## src/rtl/tdc_pkg.sv

```systemverilog
// Shared types and constants for the TDC channel: FSM state encoding,
// fine-code width helper and the minimum dead time.
package tdc_pkg;

    typedef enum logic [1:0] {
        ST_IDLE    = 2'd0,
        ST_ARMED   = 2'd1,
        ST_CAPTURE = 2'd2,
        ST_DEAD    = 2'd3
    } tdc_state_t;

    localparam int TDC_DEAD_MIN = 1;

    // Width that holds every fine code 0..num_taps inclusive
    function automatic int fine_w(input int num_taps);
        return $clog2(num_taps + 1);
    endfunction

endpackage

```

## src/rtl/tdc_channel_if.sv

```systemverilog
// Timestamp bus between one TDC channel (master) and its readout logic (slave).
interface tdc_channel_if
    import tdc_pkg::*;
#(
    parameter int NUM_TAPS = 64,
    parameter int COARSE_W = 16
);
    localparam int FINE_W = fine_w(NUM_TAPS);

    logic                enable;
    logic                ts_valid;
    logic [COARSE_W-1:0] ts_coarse;
    logic [FINE_W-1:0]   ts_fine;
    logic                ts_sat;
    logic                ovf;
    logic                busy;

    modport master (
        input  enable,
        output ts_valid, ts_coarse, ts_fine, ts_sat, ovf, busy
    );

    modport slave (
        output enable,
        input  ts_valid, ts_coarse, ts_fine, ts_sat, ovf, busy
    );

endinterface

```

## src/rtl/tdc_delay_line.sv

```systemverilog
// CARRY4-style carry chain: NUM_TAPS/4 cells, hit launched through CYINIT,
// every carry-out is a tap. Hierarchy is kept so placement constraints stick.
(* keep_hierarchy = "yes", dont_touch = "true" *)
module tdc_delay_line #(
    parameter int NUM_TAPS = 64
) (
    input  logic                hit,
    output logic [NUM_TAPS-1:0] taps
);
    localparam int         CELLS    = NUM_TAPS / 4;
    localparam logic [3:0] CARRY_S  = 4'b1111;
    localparam logic [3:0] CARRY_DI = 4'b0000;
    localparam logic       CARRY_CI = 1'b0;

    (* dont_touch = "true" *) logic [NUM_TAPS:0] chain;

    // CI of the first cell is tied low, so only CYINIT (the hit) starts the carry
    assign chain[0] = CARRY_CI | hit;

    for (genvar c = 0; c < CELLS; c++) begin : g_cell
        for (genvar b = 0; b < 4; b++) begin : g_bit
            assign chain[4*c+b+1] = CARRY_S[b] ? chain[4*c+b] : CARRY_DI[b];
        end
    end

    assign taps = chain[NUM_TAPS:1];

endmodule

```

## src/rtl/tdc_channel.sv

```systemverilog
// Single TDC channel: delay-line sampling, thermometer decode, edge detect,
// dead time and coarse counter. Optional macro: TDC_BUBBLE_FILTER_EN.
module tdc_channel
    import tdc_pkg::*;
#(
    parameter int NUM_TAPS    = 64,
    parameter int COARSE_W    = 16,
    parameter int DEAD_CYCLES = 4
) (
    input  logic          clk,
    input  logic          rst,
    input  logic          hit,
    tdc_channel_if.master bus
);
    localparam int FINE_W   = fine_w(NUM_TAPS);
    localparam int DEAD_LEN = (DEAD_CYCLES < TDC_DEAD_MIN) ? TDC_DEAD_MIN : DEAD_CYCLES;
    localparam int DEAD_W   = $clog2(DEAD_LEN + 1);
    localparam logic [DEAD_W-1:0] DEAD_LAST = DEAD_W'(DEAD_LEN - 1);

    function automatic logic [FINE_W-1:0] popcount(input logic [NUM_TAPS-1:0] t);
        logic [FINE_W-1:0] n;
        n = '0;
        for (int i = 0; i < NUM_TAPS; i++) begin
            n = n + FINE_W'(t[i]);
        end
        return n;
    endfunction

`ifdef TDC_BUBBLE_FILTER_EN
    // Three-tap majority vote; the line is assumed set below tap 0 and clear above the top
    function automatic logic [NUM_TAPS-1:0] bubble_filter(input logic [NUM_TAPS-1:0] t);
        logic [NUM_TAPS+1:0] ext;
        logic [NUM_TAPS-1:0] res;
        ext = {1'b0, t, 1'b1};
        for (int i = 0; i < NUM_TAPS; i++) begin
            res[i] = (ext[i] & ext[i+1]) | (ext[i] & ext[i+2]) | (ext[i+1] & ext[i+2]);
        end
        return res;
    endfunction
`endif

    logic [NUM_TAPS-1:0] taps;
    (* ASYNC_REG = "TRUE" *) logic [NUM_TAPS-1:0] s1_p0;
    (* ASYNC_REG = "TRUE" *) logic [NUM_TAPS-1:0] s2_p1;
    logic                s2_prev;
    logic [NUM_TAPS-1:0] therm;
    logic [FINE_W-1:0]   fine;
    logic                hit_edge;

    logic [COARSE_W-1:0] cnt;
    logic [COARSE_W-1:0] cnt_p0;
    logic [COARSE_W-1:0] cnt_p1;
    logic                ovf_r;

    tdc_state_t          state;
    logic [DEAD_W-1:0]   dead_cnt;
    logic                ts_valid_r;
    logic [COARSE_W-1:0] ts_coarse_r;
    logic [FINE_W-1:0]   ts_fine_r;
    logic                ts_sat_r;
    logic                busy_r;

    tdc_delay_line #(.NUM_TAPS(NUM_TAPS)) u_line (
        .hit  (hit),
        .taps (taps)
    );

    // Stage p0/p1: two-flop sampling of the taps, coarse count delayed to match
    always_ff @(posedge clk or negedge rst) begin
        if (!rst) begin
            s1_p0   <= '0;
            s2_p1   <= '0;
            s2_prev <= 1'b0;
            cnt     <= '0;
            cnt_p0  <= '0;
            cnt_p1  <= '0;
            ovf_r   <= 1'b0;
        end else begin
            s1_p0   <= taps;
            s2_p1   <= s1_p0;
            s2_prev <= s2_p1[0];
            cnt     <= cnt + 1'b1;
            cnt_p0  <= cnt;
            cnt_p1  <= cnt_p0;
            ovf_r   <= &cnt;
        end
    end

`ifdef TDC_BUBBLE_FILTER_EN
    assign therm = bubble_filter(s2_p1);
`else
    assign therm = s2_p1;
`endif

    assign fine     = popcount(therm);
    assign hit_edge = s2_p1[0] & ~s2_prev;

    // Stage p2: channel FSM and timestamp registers
    always_ff @(posedge clk or negedge rst) begin
        if (!rst) begin
            state       <= ST_IDLE;
            dead_cnt    <= '0;
            ts_valid_r  <= 1'b0;
            ts_coarse_r <= '0;
            ts_fine_r   <= '0;
            ts_sat_r    <= 1'b0;
            busy_r      <= 1'b0;
        end else begin
            ts_valid_r <= 1'b0;
            case (state)
                ST_IDLE: begin
                    if (bus.enable && !s2_p1[0]) begin
                        state <= ST_ARMED;
                    end
                end
                ST_ARMED: begin
                    if (!bus.enable) begin
                        state <= ST_IDLE;
                    end else if (hit_edge) begin
                        state       <= ST_CAPTURE;
                        ts_valid_r  <= 1'b1;
                        ts_coarse_r <= cnt_p1;
                        ts_fine_r   <= fine;
                        ts_sat_r    <= &s2_p1;
                        busy_r      <= 1'b1;
                    end
                end
                ST_CAPTURE: begin
                    state    <= ST_DEAD;
                    dead_cnt <= '0;
                end
                ST_DEAD: begin
                    // Stay dead until the minimum time has elapsed and the hit has gone low
                    if (dead_cnt == DEAD_LAST && !s2_p1[0]) begin
                        state  <= bus.enable ? ST_ARMED : ST_IDLE;
                        busy_r <= 1'b0;
                    end else if (dead_cnt != DEAD_LAST) begin
                        dead_cnt <= dead_cnt + 1'b1;
                    end
                end
                default: begin
                    state  <= ST_IDLE;
                    busy_r <= 1'b0;
                end
            endcase
        end
    end

    assign bus.ts_valid  = ts_valid_r;
    assign bus.ts_coarse = ts_coarse_r;
    assign bus.ts_fine   = ts_fine_r;
    assign bus.ts_sat    = ts_sat_r;
    assign bus.ovf       = ovf_r;
    assign bus.busy      = busy_r;

endmodule
```

## src/flat_wrapper.sv

```systemverilog
// flat-port wrapper written by rule: the top's interface ports become plain ports
module tdc_channel_flat import tdc_pkg::*;
#(
    parameter int NUM_TAPS    = 64,
    parameter int COARSE_W    = 16,
    parameter int DEAD_CYCLES = 4
)
  (clk, rst, hit, bus_enable, bus_ts_valid, bus_ts_coarse, bus_ts_fine, bus_ts_sat, bus_ovf, bus_busy);
  tdc_channel_if #(.NUM_TAPS(NUM_TAPS), .COARSE_W(COARSE_W)) bus_i ();
  input  logic clk;
  input  logic rst;
  input  logic hit;
  input wire logic [$bits(bus_i.enable)-1:0] bus_enable;
  output wire logic [$bits(bus_i.ts_valid)-1:0] bus_ts_valid;
  output wire logic [$bits(bus_i.ts_coarse)-1:0] bus_ts_coarse;
  output wire logic [$bits(bus_i.ts_fine)-1:0] bus_ts_fine;
  output wire logic [$bits(bus_i.ts_sat)-1:0] bus_ts_sat;
  output wire logic [$bits(bus_i.ovf)-1:0] bus_ovf;
  output wire logic [$bits(bus_i.busy)-1:0] bus_busy;
  assign bus_i.enable = bus_enable;
  assign bus_ts_valid = bus_i.ts_valid;
  assign bus_ts_coarse = bus_i.ts_coarse;
  assign bus_ts_fine = bus_i.ts_fine;
  assign bus_ts_sat = bus_i.ts_sat;
  assign bus_ovf = bus_i.ovf;
  assign bus_busy = bus_i.busy;
  tdc_channel #(.NUM_TAPS(NUM_TAPS), .COARSE_W(COARSE_W), .DEAD_CYCLES(DEAD_CYCLES)) u_core (.clk(clk), .rst(rst), .hit(hit), .bus(bus_i));
endmodule
```

## config.mk

```make
export PLATFORM = asap7
export DESIGN_NAME = tdc_channel_flat
export DESIGN_NICKNAME = d
export VERILOG_FILES = /design/src/rtl/tdc_pkg.sv /design/src/rtl/tdc_channel_if.sv /design/src/rtl/tdc_delay_line.sv /design/src/rtl/tdc_channel.sv /design/src/flat_wrapper.sv
export SDC_FILE = /design/constraint.sdc
export NUM_CORES = 1
export LEC_CHECK = 0
export BUFFER_PORTS_ARGS = -buffer_cell BUFx2_ASAP7_75t_R
export CAP_MARGIN = 10
export CORE_MARGIN = 1
export CORE_UTILIZATION = 30
export CORNER = TC
export CTS_BUF_LIST = BUFx2_ASAP7_75t_R
export CTS_CLUSTER_DIAMETER = 5
export DETAILED_ROUTE_END_ITERATION = 16
export HOLD_SLACK_MARGIN = 5.0
export PLACE_DENSITY = 0.45
export SLEW_MARGIN = 20
export SYNTH_ARGS = -nofsm -noshare
export SYNTH_HDL_FRONTEND = slang
export SYNTH_SLANG_ARGS = --single-unit
```

## constraint.sdc

```tcl
# times in ps, capacitances in fF
create_clock -name clk -period 840 [get_ports clk]
set_clock_uncertainty 10 [all_clocks]
set_input_delay 168 -clock clk [delete_from_list [all_inputs] [get_ports clk]]
set_output_delay 168 -clock clk [all_outputs]
set_load 5 [all_outputs]
```

==> impl_metrics.csv <==
group,metric,value,unit
final_layout,multi_input_area,27.85,sq um
routing,drt-pass1-iter-count,2,
yosys,avgSynthCellArea,0.1773,sq um
yosys,synth_xor_area_share,3.466,%
yosys,synth_warnings,3,
yosys,synth-simple-area-share,5.882,%
routing,wirelength,1662,microns
timing,final_hold_viol_count,0,
placed_design,pre_cts_slack,-73.15,ps
clock_tree,cts_tree,"built",
final_layout,diodes,0,
worst_setup_path,crit_type,"flop to flop",
worst_setup_path,critPathTopFamily,"adder cells",
final_layout,stdcell_count,1086,
floorplan,core_area,400.3,sq um
timing,worst_pin_slew,206.3,ps
timing,slew_headroom,35.54,%
final_layout,seq_area,79.23,sq um
timing,finalSetupViolCount,6,
global_route,track_usage,4.432,%
yosys,synth_comb_area_leader,"buffers and inverters",
timing,drv_slew,0,
yosys,ys_ff_latch,209,
worst_setup_path,cp_slowest_cell,"FAx1",
final_layout,drive_above_1_share,20.36,%
placed_design,gp_congestion,0.5426,
clock_tree,cts_resized,0,
floorplan,dieArea,486.6,sq um
worst_setup_path,start_kind,"flop",
yosys,synth-compound-area-share,4.215,%
timing,fin_crit_sh,107.0,%
routing,ant_nets,0,
routing,wl_m2,667,microns
floorplan,chipWidth,22.06,microns
clock_tree,root_buffer,"BUFx2",
timing,setup_tns,-245.2,ps
clock_tree,clock_latency,96,ps
floorplan,num_rows,74,
global_route,overflow,0,
worst_setup_path,path_common_cell,"FAx1",
clock_tree,cts_buffer_depth,3,
timing,rsz0062_at_grt,"true",
worst_hold_path,hp-class,"flop to flop",
timing,fmax,1112,MHz
routing,route.m3.wl,819,microns
placed_design,port_buffers,30,
global_route,grt_max_degree,112,
worst_setup_path,arrival,961,ps
routing,post-route-drc-count,0,
worst_setup_path,slowest_delay,71,ps
timing,period_minus_slack,898.9,ps
clock_tree,numCtsBuffers,40,
global_route,grt_pass1_vias,5568,
routing,via_per_inst,5.263,
yosys,synth_area,120.7,sq um
floorplan,start_util,30.16,%
worst_setup_path,cp_num_buf_inv,7,
run_status,violations,"setup timing",
yosys,yosysSeqAreaShare,65.63,%
floorplan,die_h,22.06,microns
routing,m4_length,109,microns
final_layout,syn_to_final_growth,14.92,%
worst_setup_path,crit_fanout,3,
placed_design,numPlacedInstances,1014,
routing,vias,5716,
floorplan,io_pins,31,
routing,drt_iter0_markers,170,
placed_design,dp_hpwl,1106,microns
routing,wire_per_inst,1.530,microns
yosys,synth_fa_ha_area_share,9.505,%
global_route,grt_pass1_wl,2795,microns
worst_setup_path,worstPathCellList,"XNOR2x2 > FAx1 > INVx1 > FAx1 > INVx1 > FAx1 > INVx1 > FAx1 > INVx1 > FAx1 > INVx1 > FAx1 > INVx1 > FAx1 > FAx1 > FAx1 > INVx1 > MAJx2 > MAJx2 > MAJx2 > AOI21x1 > OA21x2 > OA31x2",
worst_setup_path,cp.required,902,ps
clock_tree,cts_sinks,209,
final_layout,fin_util,34.66,%
final_layout,nets,969,
job,maxCapViolations,0,
run_status,outcome,"complete, but fails checks",
timing,finalWorstSetupSlack,-58.90,ps
yosys,syn_inst,681,
yosys,synth_cell_type_count,26,
final_layout,fillers,1970,
worst_setup_path,end_kind,"flop",
clock_tree,h-tree-depth,2,
clock_tree,cts.clk_slew.worst_paths,24,ps
## Yosys cell counts
| library cell | count | area, sq um |
|---|---|---|
| DFFASRHQNx1 | 209 | 79.23 |
| INVx1 | 196 | 8.573 |
| BUFx2 | 69 | 5.030 |
| FAx1 | 53 | 10.82 |
| OA21x2 | 26 | 2.654 |
| NAND2x1 | 23 | 2.012 |
| XNOR2x2 | 19 | 3.047 |
| OR4x1 | 14 | 1.429 |
| OR3x1 | 11 | 0.9623 |
| OR5x1 | 9 | 1.050 |
| AND2x2 | 8 | 0.6998 |
| AO21x1 | 6 | 0.5249 |
| OAI21x1 | 6 | 0.6998 |
| XOR2x2 | 6 | 0.9623 |
| MAJx2 | 5 | 0.6561 |
| AOI21x1 | 4 | 0.4666 |
| NOR2x1 | 4 | 0.3499 |
| OR2x2 | 4 | 0.3499 |
| OA211x2 | 2 | 0.2333 |
| AND3x1 | 1 | 0.08748 |
| NOR3x1 | 1 | 0.1604 |
| OA22x2 | 1 | 0.1458 |
| OA31x2 | 1 | 0.2187 |
| OAI22x1 | 1 | 0.1458 |
| TIEHIx1 | 1 | 0.04374 |
| XNOR2x1 | 1 | 0.1750 |
## worst reg2reg max path: stages (launching register included)
cell	delay, ps
DFFASRHQNx1	64
XNOR2x2	41
FAx1	40
INVx1	19
FAx1	54
INVx1	22
FAx1	50
INVx1	18
FAx1	52
INVx1	18
FAx1	47
INVx1	18
FAx1	52
INVx1	20
FAx1	65
FAx1	71
FAx1	40
INVx1	17
MAJx2	30
MAJx2	32
MAJx2	30
AOI21x1	17
OA21x2	27
OA31x2	25
## state kept, by name, indices dropped and copies added (netlist names)
| name | count |
|---|---|
| u_core.s1_p0 | 64 |
| u_core.cnt_p1 | 16 |
| u_core.bus.busy | 1 |
| u_core.cnt | 16 |
| u_core.cnt_p0 | 16 |
| u_core.s2_prev | 1 |
| u_core.bus.ts_fine | 7 |
| u_core.bus.ts_coarse | 16 |
| u_core.dead_cnt | 3 |
| u_core.bus.ts_sat | 1 |
| u_core.bus.ovf | 1 |
| u_core.s2_p1 | 64 |
| u_core.state | 2 |
| u_core.bus.ts_valid | 1 |
## stage by stage
| stage | hold WS, ps | instance area, sq um |
|---|---|---|
| after global routing | 24.42 | 138.7 |
| after global placement | 36.69 | 132.8 |
| after floorplan | 36.63 | 129.8 |
| after CTS | 24.40 | 137.9 |
| after detailed placement | 36.91 | 132.8 |
| final | 26.59 | 138.7 |
## logic make-up (layout without fill, tap and decap cells)
logic type | count (synthesis) | in the layout
compound gates | 47 | 47
xor+xnor | 26 | 26
other cells | 1 | 209
fa+ha+maj | 58 | 58
simple gates | 75 | 75
flops | 209 | 209
buf+inv | 265 | 314
## per-layer routing
layer  share of wire, %  up-vias  GRT usage, %
M1                    -     2072             -
M2                   40     3405         10.32
M3                   49      174         8.421
M4                  6.6       65         1.505
M5                  3.9        0         1.714
M6                    0        0             0
M7                    0        -             0
## timing repair
action / 4_1_cts / 5_1_grt
setup buffers: 2 / 0
endpoints found under the setup margin: 6 / 6
pin swaps: 11 / 3
hold buffers: 0 / 0
## final cells by class
class / count / share of cell area [%]
inverters: 196 / 6.190
repair buffers: 50 / 3.416
tie cells: 209 / 6.590
clock inverters: 10 / 0.4624
clock buffers: 58 / 3.048
flip-flops and latches: 209 / 57.11
multi-input cells: 206 / 20.07
well taps: 148 / 3.111
## layout by cell type (no fill, tap or decap), types with 4 or more instances in the layout
master / count
DFFASRHQNx1: 209
NOR2x1: 4
OA21x2: 26
AOI21x1: 4
INVx1: 195
XNOR2x2: 19
AO21x1: 6
MAJx2: 5
OR2x2: 4
FAx1: 53
OAI21x1: 6
XOR2x2: 6
INVx2: 8
BUFx3: 17
AND2x2: 8
NAND2x1: 23
OR4x1: 14
OR3x1: 11
BUFx2: 87
TIEHIx1: 209
OR5x1: 9
## final timing paths
kind / startpoint / end / slack [ps] / cells past startpoint
max: u_core.s2_p1[1]$_DFF_PN0_ / u_core.bus.ts_fine[5]$_DFFE_PN0P_ / -59 / 23
min: u_core.s1_p0[12]$_DFF_PN0_ / u_core.s2_p1[12]$_DFF_PN0_ / 27 / 1
max reg2reg: u_core.s2_p1[1]$_DFF_PN0_ / u_core.bus.ts_fine[5]$_DFFE_PN0P_ / -59 / 23
min reg2reg: u_core.s1_p0[12]$_DFF_PN0_ / u_core.s2_p1[12]$_DFF_PN0_ / 27 / 1
max in group asynchronous: rst / u_core.s2_p1[0]$_DFF_PN0_ / 581 / 3
min in group asynchronous: rst / u_core.s2_p1[42]$_DFF_PN0_ / 57 / 1
Power is not shown: default switching activity piles up to over one toggle a cycle in this logic, so the estimate is an artifact.
